===== src/rtl/program_counter_pkg.sv =====
// Shared CPU constants for the program counter and the instruction-memory address path,
// plus the control decode used by the counter's next-state logic.
package program_counter_pkg;

  localparam int unsigned PC_WIDTH        = 32'd8;
  localparam int unsigned PC_RESET_VAL    = 32'd0;
  localparam int unsigned PC_STEP         = 32'd1;
  localparam int unsigned IMEM_ADDR_WIDTH = PC_WIDTH;

  typedef enum logic [1:0] {
    PC_HOLD = 2'b00,
    PC_LOAD = 2'b01,
    PC_INC  = 2'b10,
    PC_DEC  = 2'b11
  } pc_op_e;

  // Load beats count, count beats hold; direction only matters while counting.
  function automatic pc_op_e pc_decode(input logic ld, input logic ens, input logic up);
    pc_op_e op;
    if (ld) begin
      op = PC_LOAD;
    end else if (ens) begin
      if (up) begin
        op = PC_INC;
      end else begin
        op = PC_DEC;
      end
    end else begin
      op = PC_HOLD;
    end
    return op;
  endfunction

endpackage


===== src/rtl/program_counter.sv =====
// Loadable up/down program counter: one register plus a separate next-state process.
// Wraps silently modulo 2^WIDTH; rst is asynchronous and active-low.
module program_counter
  import program_counter_pkg::*;
#(
  parameter int unsigned WIDTH     = PC_WIDTH,
  parameter int unsigned RESET_VAL = PC_RESET_VAL,
  parameter int unsigned STEP      = PC_STEP
) (
  input  logic             clk,
  input  logic             rst,
  input  logic [WIDTH-1:0] pc_in,
  input  logic             pc_ld,
  input  logic             pc_ens,
  input  logic             pc_up,
  output logic [WIDTH-1:0] pc_out
);

  // Truncation to WIDTH makes STEP and RESET_VAL act modulo 2^WIDTH.
  localparam logic [WIDTH-1:0] STEP_W  = WIDTH'(STEP);
  localparam logic [WIDTH-1:0] RESET_W = WIDTH'(RESET_VAL);

  pc_op_e           op_s;
  logic [WIDTH-1:0] pc_next_s;
  logic [WIDTH-1:0] pc_r;

  // Next-state selection from the decoded control priority.
  always_comb begin
    op_s      = pc_decode(pc_ld, pc_ens, pc_up);
    pc_next_s = pc_r;
    case (op_s)
      PC_LOAD: pc_next_s = pc_in;
      PC_INC:  pc_next_s = pc_r + STEP_W;
      PC_DEC:  pc_next_s = pc_r - STEP_W;
      PC_HOLD: pc_next_s = pc_r;
      default: pc_next_s = pc_r;
    endcase
  end

  // Counter register with asynchronous reset.
  always_ff @(posedge clk or negedge rst) begin
    if (!rst) begin
      pc_r <= RESET_W;
    end else begin
      pc_r <= pc_next_s;
    end
  end

  assign pc_out = pc_r;

endmodule


===== config.mk =====
export PLATFORM = asap7
export DESIGN_NAME = program_counter
export DESIGN_NICKNAME = d
export VERILOG_FILES = /design/src/rtl/program_counter_pkg.sv /design/src/rtl/program_counter.sv
export SDC_FILE = /design/constraint.sdc
export NUM_CORES = 1
export LEC_CHECK = 0
export BUFFER_PORTS_ARGS = -buffer_cell BUFx2_ASAP7_75t_R
export CORE_MARGIN = 1.2
export CORE_UTILIZATION = 55
export CORNER = TC
export CTS_BUF_LIST = BUFx8_ASAP7_75t_R
export CTS_CLUSTER_SIZE = 40
export DETAILED_ROUTE_END_ITERATION = 16
export HOLD_SLACK_MARGIN = 2.0
export PLACE_DENSITY = 0.82
export SLEW_MARGIN = 25
export SYNTH_ARGS = -nofsm -noshare
export SYNTH_HDL_FRONTEND = slang
export SYNTH_SLANG_ARGS = --single-unit
export TNS_END_PERCENT = 50

===== constraint.sdc =====
# times in ps, capacitances in fF
create_clock -name clk -period 325 [get_ports clk]
set_clock_uncertainty 20 [all_clocks]
set_input_delay 16.25 -clock clk [delete_from_list [all_inputs] [get_ports clk]]
set_output_delay 16.25 -clock clk [all_outputs]
set_load 1 [all_outputs]

After elaboration in Yosys (flattened, before gate mapping):

Cells that the tools add are included.

* register bits: 8
* input bits: 13
* output and inout port bits: 8

* eq/ne operators: 3
* multiplexer cells: 4
* reductions and logical operators: 1
* $add $sub $neg: 2

Operator list (count)
* $pmux 8 s3: 1
* $add 8x1->8 const B: 1
* $sub 8x1->8 const B: 1
* $eq 2x2->1 const B: 2
* $mux 2: 2
* $eq 2x1->1 const B: 1
* $logic_not 2->1: 1
* $mux 1: 1

Depth between registers and ports, before layout:

Gate-level depths: netlist of run 1.

* depth in word-level cells: 5
* mapped depth: 9

Least setup slack after synthesis of run 1:

Ideal clock, no wire load.

* path kind: register to register
* start: register pc_r[0], in the netlist pc_out[0]
* end: register pc_r[6], in the netlist pc_out[6]
* data required time: 286.2 ps
* period minus slack after synthesis: 301.4 ps
* slack: 23.6 ps
* cell stages (with the launch flop): 8
* path buffers: 0
* library setup time: 18.8 ps
* data arrival time: 262.6 ps
* cells stage by stage: DFFASRHQNx1 -> INVx1 -> FAx1 -> OR4x1 -> AND4x1 -> OA22x2 -> AND3x1 -> OR3x1

* cells in the longest elaborated chain, start to end: 2
* elaborated cells between the ends (all ways): 3

Ends and longest elaborated chain
* start, declared: line program_counter.sv:25 `logic [WIDTH-1:0] pc_r;`
* start signal, assigned: line program_counter.sv:45 `pc_r <= pc_next_s;`
* $add 8x1->8 / $sub 8x1->8 (equally long branches): line program_counter.sv:33, program_counter.sv:34
* $pmux 8 s3 (*): line program_counter.sv:31 `case (op_s)`

Every way passes the cells marked *; elsewhere a longest branch is shown, timed or not.
A chain may end at the register's enable or synchronous reset.

Worst setup path in the final report of run 1:

* start: register pc_r[1], in the netlist pc_out[1]
* end: register pc_r[6], in the netlist pc_out[6]

The elaborated chain is that of the path after synthesis.

==> reports/results.md, run 1 <==
• 281 um — aggregate routed wire length
• pc_out[1] — startpoint of the worst register-to-register path
• 0.136 mW — Design Power
• 969 — vias in the first global route
• 11.2 nW — Static Leak
• 0 — DR DRC count
• 28.4% — simple-gate portion of the synthesized area
• 6.86 um — die outline width
• 0.505 — GP Congestion
• 36 — drt initial violations
• 11.0 um2 — area of the mapped netlist
• DFFASRHQNx1 (28%), XNOR2x2 (8.8%), AO21x1 (6.4%) — most area-consuming cells after synthesis
• BUFx8 — clock root cell
• 2.88 mV — worst vdd ir
• register — nature of the critical path endpoint
• INVx1 — dominant cell by count in the synthesized netlist
• 50.7% — share of post-route cells with drive strength above 1
• 87 — Post-Synthesis Cells
• 7 — number of cells on the worst reg-to-reg path
• 1 — Buffers & Inverters on Critical Path
• 0.126 um2 — mean instance size in the synthesized netlist
• simple AND/OR/NAND/NOR gates — main combinational cell family by area after synthesis
• 1.69 um — post-DR wirelength/cell
• pc_in[5] — Hold Startpoint
• pc_out[5] — Worst Hold Endpoint
• 11 ps — clock edge transition at the registers on the reported setup and hold paths
• 17.7 um2 — core area
• 2 — Max clock buf depth
• pc_out[6] — worst reg2reg path endpoint
• 3 — TritonCTS buffer count
• DFFASRHQNx1 — cell accounting for the most synthesized area
• 71.4% — headroom to the max-slew limit
• 310 ps — crit path DAT
• 14.1 um2 — cell area after placement
• 330 ps — required time at the endpoint of the critical path
• 8710 nW/um2 — PwrDens
• 88.1% — share of the core filled with cells in the final layout
• 150 — placed instance count
• 14 — largest net degree at the start of global routing
• 6.08 — Via-to-Cell Ratio
• 464 um — first-pass GRT wire length
• 0 — count of nets left with antenna violations after detail routing
• finished, final reports clean — status
• no — setup repair after global routing missed its margin
• 42 ps — Skew-Pair Late Insertion Delay
• 185 um — HPWL after detailed placement
• register — Startpoint Class
• 4.02 ps — final worst hold slack
• 91.4 ps — Tightest Pin Transition
• 0 — setup-violating endpoint count in the final report
• 42.6% — synthesis-to-finish area growth
• 30 — number of unique standard cell types used by synthesis
• 1.86% — adder-cell share of the synthesized area
• 1010 — vias post-DR
• 3 — number of iterations in the first detailed-routing pass
• 304 ps — Min Clock Period, post-route
• 21 ps — reg-to-reg setup timing slack
• 3 — cell count of the worst hold path
• 0 — count of inserted antenna diode cells
• 0 — Slew Limit Fails
• 8 — flops & latches, synth
• DFFASRHQNx1 — CP max-delay cell
• simple AND/OR/NAND/NOR gates — Top delay family on crit path
• 8 — number of flip-flops under the largest register name
• 0 — number of maximum-capacitance violations
• 3290 MHz — Fmax
• 152 — net count of the finished layout
• INVx1 (13), AO21x1 (8), DFFASRHQNx1 (8) — list of most frequent post-synthesis cells
• 8 — number of clock sinks
• 20.6 ps — post-route setup slack
• 20 — Port-buffer cells
• 11.9% — share of the synthesized netlist area taken by xor and xnor gates
• 61.8% — starting density of the core
• 15 — FP Rows
• in -> reg — class of the tightest hold or removal check
• 27.7% — proportion of synthesized chip area in sequential cells
• 0 — Final Hold Violating Endpoints
• 5 — Crit Path Max Fanout
• 21 — Top-Level Pins
• reg -> reg — type of the worst setup path
• 27.5 ps — Place WS
• 27.7% — top cell type's share of synthesized area
• 47.1 um2 — die area
• 93.7% — part of the cycle the worst path needs
• 0 — GR Overflow Total
• 1 — # H-tree levels
• 58 ps — Crit path largest cell delay
• DFFASRHQNx1 — dominant register cell in the synthesized netlist
• 1 — Yosys Warn Count
• 21.7% — complex-gate fraction of the synthesized area
• built — TritonCTS clock tree
• 166 — filler-free cell count of the finished design
• 7.75% — overall global routing resource usage
• 0 ps — sum of negative setup slack
• INVx1 > FAx1 > OR4x1 > AND4x1 > OA22x2 > AND3x1 > OR3x1 — Critical Path, Cell by Cell
• 6.86 um — height of the die
• 100% — async set-reset flop share out of synthesis
• 15.6 um2 — design area
[report_power, final]
| part | leakage (nW) | switching [mW] | internal [mW] |
|---|---|---|---|
| logic | 9.10 | 0.0277 | 0.0326 |
| registers | 1.41 | 0.00343 | 0.0292 |
| clock network | 0.716 | 0.0119 | 0.0312 |
| total | 11.2 | 0.0430 | 0.0930 |
[placed cells by master, fill, tap and decap left out, types with 2 or more instances in the layout]
cell type / n
OR3x1: 5
BUFx8: 3
AND3x1: 6
AND2x2: 6
OR2x2: 3
OA211x2: 2
NOR3x1: 2
AO21x1: 8
XNOR2x2: 6
NOR2x1: 2
BUFx2: 33
TIEHIx1: 8
AO22x1: 2
NAND2x1: 3
AO32x1: 2
DFFASRHQNx1: 8
OA22x2: 2
BUFx3: 10
INVx1: 13
[layout make-up]
cell class / instances / area (um2)
Tie cell: 8 / 0.350
Timing Repair Buffer: 43 / 3.28
Sequential cell: 8 / 3.03
Tap cell: 30 / 0.875
Inverter: 13 / 0.569
Fill cell: 67 / 2.10
Multi-Input combinational cell: 61 / 6.98
Clock buffer: 3 / 0.525
[kinds of logic (layout without fill, tap and decap cells)]
kind of cell / Yosys count / after routing
flops: 8 / 8
buf+inv: 17 / 59
fa+ha+maj: 1 / 1
other cells: 1 / 8
simple gates: 32 / 32
compound gates: 20 / 20
xor+xnor: 8 / 8
[how the worst max path moves through the flow]
| stage | startpoint | slack (ps) | to | cells past startpoint |
|---|---|---|---|---|
| after global routing | pc_out[1] | 14 | pc_out[6] | 7 |
| after floorplan | pc_out[0] | 24 | pc_out[6] | 7 |
| final | pc_out[1] | 21 | pc_out[6] | 7 |
| after CTS | pc_out[1] | 29 | pc_out[6] | 7 |
| after detailed placement | pc_ld | 27 | pc_out[6] | 10 |
| after global placement | pc_ld | 34 | pc_out[6] | 10 |
[routing by layer]
layer,wire length (um),track usage (%),up-vias,share of wire [%]
M1,-,-,387,-
M2,88,15.6,522,31
M3,146,16.0,86,52
M4,33,3.00,15,12
M5,12,3.07,0,4.3
M6,0,0,0,0
M7,0,0,-,0
[repair_timing]
action | 4_1_cts | 5_1_grt
hold buffers | 13 | 0
gates resized for setup | 0 | 0
setup buffers | 0 | 0
endpoints found under the hold margin | 15 | 0
[tightest hold or removal path, stage by stage]
cell	delay, ps
BUFx2	15
BUFx2	17
AO221x2	30
No activity file was read; power rests on OpenSTA's default activity.
==> run 2: changes to the inputs <==
PLACE_DENSITY = 0.84   (was 0.82)
==> run 2 against run 1 <==
Non-clock buffer count unchanged; count of clock-buffer cells in the layout unchanged; clock power decreased by 2%; register-to-register slack improved by 3 ps; highest routed layer unchanged; critical endpoint unchanged; largest power group unchanged; routed wire length increased by 2.5%; die area unchanged; first-iteration DRC count increased by 25%; sequential power about the same; worst hold slack improved by 0.28 ps; sequential cell count unchanged; critical path depth unchanged; core utilization unchanged.
==> reports/results.md, run 2 (same netlist as run 1, synthesis figures left out) <==
• in -> reg — class of the tightest hold or removal check, unchanged
• 0 — count of nets left with antenna violations after detail routing, unchanged
• 37 um — Routed M4 length, was 33 um
• BUFx2 (33), INVx1 (13), BUFx3 (10) — most used cells in the layout excluding fill and tap cells, unchanged
• 0 — Final Hold Violating Endpoints, unchanged
• 288 um — aggregate routed wire length, was 281 um
• 45 — drt initial violations, was 36
• 0 — number of post-CTS setup repair buffers, unchanged
• 4 — number of iterations in the first detailed-routing pass, was 3
• 21 — Top-Level Pins, unchanged
• 82.9 ps — Tightest Pin Transition, was 91.4 ps
• 42.6% — synthesis-to-finish area growth, unchanged
• 0.135 mW — Design Power, was 0.136 mW
• 20 — Port-buffer cells, unchanged
• 306 ps — crit path DAT, was 310 ps
• 27.3 ps — Place WS, was 27.5 ps
• 330 ps — required time at the endpoint of the critical path, about the same
• 0 — count of inserted antenna diode cells, unchanged
• 3 — TritonCTS buffer count, unchanged
• 148 um — routed wire length on M3, was 146 um
• 10 ps — clock edge transition at the registers on the reported setup and hold paths, was 11 ps
• 3320 MHz — Fmax, was 3290 MHz
• 69 — FILL cells, was 67
• 196 um — HPWL after detailed placement, was 185 um
• 50.7% — share of post-route cells with drive strength above 1, unchanged
• 0 — DR DRC count, unchanged
• 7.82% — overall global routing resource usage, was 7.75%
• 6.31 — Via-to-Cell Ratio, was 6.08
• 42 ps — Skew-Pair Late Insertion Delay, about the same
• 92.8% — part of the cycle the worst path needs, was 93.7%
• 1047 — vias post-DR, was 1010
• 4.31 ps — final worst hold slack, was 4.02 ps
• 2 — Max clock buf depth, unchanged
• 8 — number of clock sinks, unchanged
• reg -> reg — type of the worst setup path, unchanged
• 302 ps — Min Clock Period, post-route, was 304 ps
• 0 — GR Overflow Total, unchanged
• 8 — number of flip-flops under the largest register name, unchanged
• 1 — # H-tree levels, unchanged
• 1.73 um — post-DR wirelength/cell, was 1.69 um
• register — nature of the critical path endpoint, unchanged
• 0 — Slew Limit Fails, unchanged
• BUFx2 — most common cell after layout, fill and taps aside, unchanged
• 17.7 um2 — core area, unchanged
• 152 — net count of the finished layout, unchanged
• 6.86 um — height of the die, unchanged
• finished, final reports clean — status, unchanged
• 0 — number of gates resized after cts, unchanged
• 6.98 um2 — footprint of the multi-input gates, unchanged
• 74.1% — headroom to the max-slew limit, was 71.4%
• 1007 — vias in the first global route, was 969
• 61.8% — starting density of the core, unchanged
• BUFx8 — clock root cell, unchanged
• 0.492 — GP Congestion, was 0.505
• register — Startpoint Class, unchanged
• 6.86 um — die outline width, unchanged
• 477 um — first-pass GRT wire length, was 464 um
• 91 um — routed length on M2, was 88 um
• 0 — setup-violating endpoint count in the final report, unchanged
• 14 — largest net degree at the start of global routing, unchanged
• no — setup repair after global routing missed its margin, unchanged
• 2.76 mV — worst vdd ir, was 2.88 mV
• 0 — number of maximum-capacitance violations, unchanged
• 3.03 um2 — Reg area, unchanged
• 8660 nW/um2 — PwrDens, was 8710 nW/um2
• 47.1 um2 — die area, unchanged
• 15 — FP Rows, unchanged
• 11.2 nW — Static Leak, unchanged
• 23.4 ps — post-route setup slack, was 20.6 ps
• 5 — Crit Path Max Fanout, unchanged
• built — TritonCTS clock tree, unchanged
• 0 ps — sum of negative setup slack, unchanged
run 2: path summary, 6_finish.rpt:
| check | startpoint | endpoint | slack, ps | depth (start not counted) |
|---|---|---|---|---|
| min in group asynchronous | rst | pc_out[4] | 17 | 5 |
| max in group asynchronous | rst | pc_out[1] | 257 | 5 |
| hold reg to reg | pc_out[7] | pc_out[7] | 89 | 3 |
| setup / recovery | pc_out[1] | pc_out[6] | 23 | 7 |
| setup reg to reg | pc_out[1] | pc_out[6] | 23 | 7 |
| hold / removal | pc_in[6] | pc_out[6] | 4 | 3 |
run 2: per-stage QoR:
| stage | utilization [%] | cells | cell area [um2] |
|---|---|---|---|
| final | 88.1 | 166 | 15.6 |
| after global placement | 79.8 | 150 | 14.1 |
| after global routing | 88.1 | 166 | 15.6 |
| after CTS | 88.1 | 166 | 15.6 |
| after detailed placement | 79.8 | 150 | 14.1 |
| after floorplan | - | 94 | 11.3 |
run 2: where the power goes:
group,total [mW],switching (mW),internal [mW]
combinational,0.0604,0.0277,0.0326
clock,0.0423,0.0111,0.0311
sequential,0.0327,0.00347,0.0292
total,0.135,0.0423,0.0929
run 2: final cells by class:
cell class                 instances  share of cell area [%]
multi-input combinational         61                    44.7
sequential                         8                    19.4
clock buffer                       3                    3.36
tie                                8                    2.24
inverter                          13                    3.64
timing repair buffer              43                    21.0
tap                               30                    5.60
run 2: metal layers:
metal | vias up | part of all wire [%] | GRT usage, %
M4 | 13 | 13 | 1.71
M5 | 0 | 3.5 | 3.86
M3 | 96 | 51 | 15.8
M6 | 0 | 0 | 0
M7 | - | 0 | 0
M1 | 386 | - | -
M2 | 552 | 32 | 16.6
run 2: worst max-delay path, stage by stage (launching register included):
cell	delay [ps]
DFFASRHQNx1	58
INVx1	22
FAx1	52
OR4x1	31
AND4x1	31
OA22x2	27
AND3x1	26
OR3x1	17
run 2: timing repair:
action,CTS,global route
hold buffers,13,0
hold endpoints to repair,15,0
setup endpoints to repair,0,0
==> run 3: changes to the inputs <==
--- a/config.mk
+++ b/config.mk
@@ -8,4 +8,6 @@
 export BUFFER_PORTS_ARGS = -buffer_cell BUFx2_ASAP7_75t_R
+export CELL_PAD_IN_SITES_DETAIL_PLACEMENT = 1
+export CELL_PAD_IN_SITES_GLOBAL_PLACEMENT = 1
 export CORE_MARGIN = 1.2
-export CORE_UTILIZATION = 55
+export CORE_UTILIZATION = 46
 export CORNER = TC
@@ -15,3 +17,3 @@
 export HOLD_SLACK_MARGIN = 2.0
-export PLACE_DENSITY = 0.84
+export PLACE_DENSITY = 0.9
 export SLEW_MARGIN = 25
==> constraint.sdc (replaced) <==
# times in ps, capacitances in fF
create_clock -name clk -period 390 [get_ports clk]
set_clock_uncertainty 20 [all_clocks]
set_input_delay 78 -clock clk [delete_from_list [all_inputs] [get_ports clk]]
set_output_delay 78 -clock clk [all_outputs]
set_load 1 [all_outputs]
==> run 3 against run 2 <==
First-iteration DRC count fell by 6.7%; total power down 20%; cell count is 8.4% lower; combinational power is 31% lower; clock power is 15% lower; final area down 8.1%; maximum frequency fell by 8.2%; die area grew 13%; routed wire length grew 3.1%; largest cell class unchanged; largest power group unchanged.
==> reports/results.md, run 3 (same netlist as run 1, synthesis figures left out) <==
• 8 — number of flip-flops under the largest register name, unchanged
• 28.1% — portion of total power attributed to sequential cells, was 24.1%
• 134 — net count of the finished layout, was 152
• 5 — Crit Path Max Fanout, unchanged
• 53.0 um2 — die area, was 47.1 um2
• 84.2% — part of the cycle the worst path needs, was 92.8%
• 0 — Hold Buf Count CTS, was 13
• 11 ps — clock edge transition at the registers on the reported setup and hold paths, was 10 ps
• 7.49% — overall global routing resource usage, was 7.82%
• 62 ps — reg-to-reg setup timing slack, was 23 ps
• 0.0732 mW — Internal Pwr Total, was 0.0929 mW
• 0 — number of gates resized after cts, unchanged
• 2 — number of iterations in the first detailed-routing pass, was 4
• 61.6 ps — post-route setup slack, was 23.4 ps
• pc_out[6] — worst reg2reg path endpoint, unchanged
• 3050 MHz — Fmax, was 3320 MHz
• 334 ps — crit path DAT, was 306 ps
• 33.3% — clock network power share, was 31.2%
• 42 ps — Skew-Pair Late Insertion Delay, about the same
• 0.108 mW — Design Power, was 0.135 mW
• 0 — setup-violating endpoint count in the final report, unchanged
• 193 — FILL cells, was 69
• 0 — count of nets left with antenna violations after detail routing, unchanged
• no — setup repair after global routing missed its margin, unchanged
• 297 um — aggregate routed wire length, was 288 um
• 3 — TritonCTS buffer count, unchanged
• in -> async — class of the tightest hold or removal check, was in -> reg
• 395 ps — required time at the endpoint of the critical path, was 330 ps
• 49.6% — starting density of the core, was 61.8%
• 14.3 um2 — design area, was 15.6 um2
• 212 um — HPWL after detailed placement, was 196 um
• 32.2% — Sw Ratio, was 31.3%
• 8 — number of clock sinks, unchanged
• BUFx2 — most common cell after layout, fill and taps aside, unchanged
• 0 — count of inserted antenna diode cells, unchanged
• register — Startpoint Class, unchanged
• reg -> reg — type of the worst setup path, unchanged
• 0 — number of maximum-capacitance violations, unchanged
• 17 — FP Rows, was 15
• 43.2% — share of post-route cells with drive strength above 1, was 50.7%
• 21 — Top-Level Pins, unchanged
• 1.95 um — post-DR wirelength/cell, was 1.73 um
• 7.28 um — die outline width, was 6.86 um
• 2.74 mV — worst vdd ir, was 2.76 mV
• 947 — vias post-DR, was 1047
• 0 — Final Hold Violating Endpoints, unchanged
• 27.3 ps — Place WS, about the same
• 42 — drt initial violations, was 45
• 328 ps — Min Clock Period, post-route, was 302 ps
• BUFx2 (20), INVx1 (13), AO21x1 (8), DFFASRHQNx1 (8), TIEHIx1 (8) — most used cells in the layout excluding fill and tap cells, was BUFx2 (33), INVx1 (13), BUFx3 (10)
• 0 — Slew Limit Fails, unchanged
• 2 — Max clock buf depth, unchanged
• 20 — Port-buffer cells, unchanged
• 0.484 — GP Congestion, was 0.492
• 0 — GR Overflow Total, unchanged
• register — nature of the critical path endpoint, unchanged
• 6.23 — Via-to-Cell Ratio, was 6.31
• 14 — largest net degree at the start of global routing, unchanged
• 31.0% — synthesis-to-finish area growth, was 42.6%
• 7 — number of cells on the worst reg-to-reg path, unchanged
• 471 um — first-pass GRT wire length, was 477 um
• 7520 nW/um2 — PwrDens, was 8660 nW/um2
• 72.3% — headroom to the max-slew limit, was 74.1%
• 38.6% — combinational cell fraction of total power, was 44.6%
• 22.1 um2 — core area, was 17.7 um2
• BUFx8 — clock root cell, unchanged
• pc_out[0] — startpoint of the most critical setup path, was pc_out[1]
• pc_out[0] — startpoint of the worst register-to-register path, was pc_out[1]
• 9.81 nW — Static Leak, was 11.2 nW
• 0 ps — sum of negative setup slack, unchanged
• 0.0347 mW — switching power total, was 0.0423 mW
• 14.7 ps — final worst hold slack, was 4.31 ps
• 13.8 um2 — cell area after placement, was 14.1 um2
• 0 — DR DRC count, unchanged
• 7.28 um — height of the die, was 6.86 um
• built — TritonCTS clock tree, unchanged
• 1 — # H-tree levels, unchanged
• finished, final reports clean — status, unchanged
• 0 — number of post-CTS setup repair buffers, unchanged
• 88.7 ps — Tightest Pin Transition, was 82.9 ps
• 990 — vias in the first global route, was 1007
• 6.98 um2 — footprint of the multi-input gates, unchanged
• 3.03 um2 — Reg area, unchanged
==> run 3: changes by cell type in the layout (fill, tap and decap cells not counted), sizes merged <==
cell	previous run	this run
BUF	46	28
==> run 3: worst max path at each step <==
stage | endpoint | slack, ps | cells past startpoint
5_1_grt | pc_out[6] | 55 | 7
6_report | pc_out[6] | 62 | 7
2_1_floorplan | pc_out[6] | 28 | 9
3_3_place_gp | pc_out[6] | 39 | 10
3_5_place_dp | pc_out[6] | 27 | 10
4_1_cts | pc_out[6] | 64 | 7
==> run 3: metal layers <==
metal | wire length, um | GRT usage [%] | vias up
M1 | - | - | 351
M2 | 102 | 14.5 | 509
M3 | 151 | 16.3 | 70
M4 | 32 | 2.84 | 17
M5 | 10 | 2.75 | 0
M6 | 0 | 0 | 0
M7 | 0 | 0 | -
==> run 3: per-stage QoR <==
stage | util [%] | std cells
after global placement | 62.7 | 149
after CTS | 65.0 | 152
after detailed placement | 62.7 | 149
after floorplan | - | 94
after global routing | 65.0 | 152
final | 65.0 | 152
==> run 3: worst max-delay path, cell delays in order (launching register included) <==
cell and delay (ps):
DFFASRHQNx1 77, INVx1 27, FAx1 53, OR4x1 33, AND4x1 31, OA22x2 26, AND3x1 27, OR3x1 17
==> run 3: area by class of cell <==
cell class	instances	area share [%]
clock buffer	3	3.66
inverter	13	3.96
multi-input combinational	61	48.7
sequential	8	21.1
tap	34	6.91
tie	8	2.44
timing repair buffer	25	13.2
==> run 3: power by group through the flow <==
stage	registers, mW	clock network [mW]	logic (mW)
2_1_floorplan	0.0295	0	0.0315
3_3_place_gp	0.0304	0	0.0405
3_5_place_dp	0.0305	0	0.0411
4_1_cts	0.0302	0.0362	0.0417
5_1_grt	0.0307	0.0374	0.0437
6_report	0.0303	0.0360	0.0417
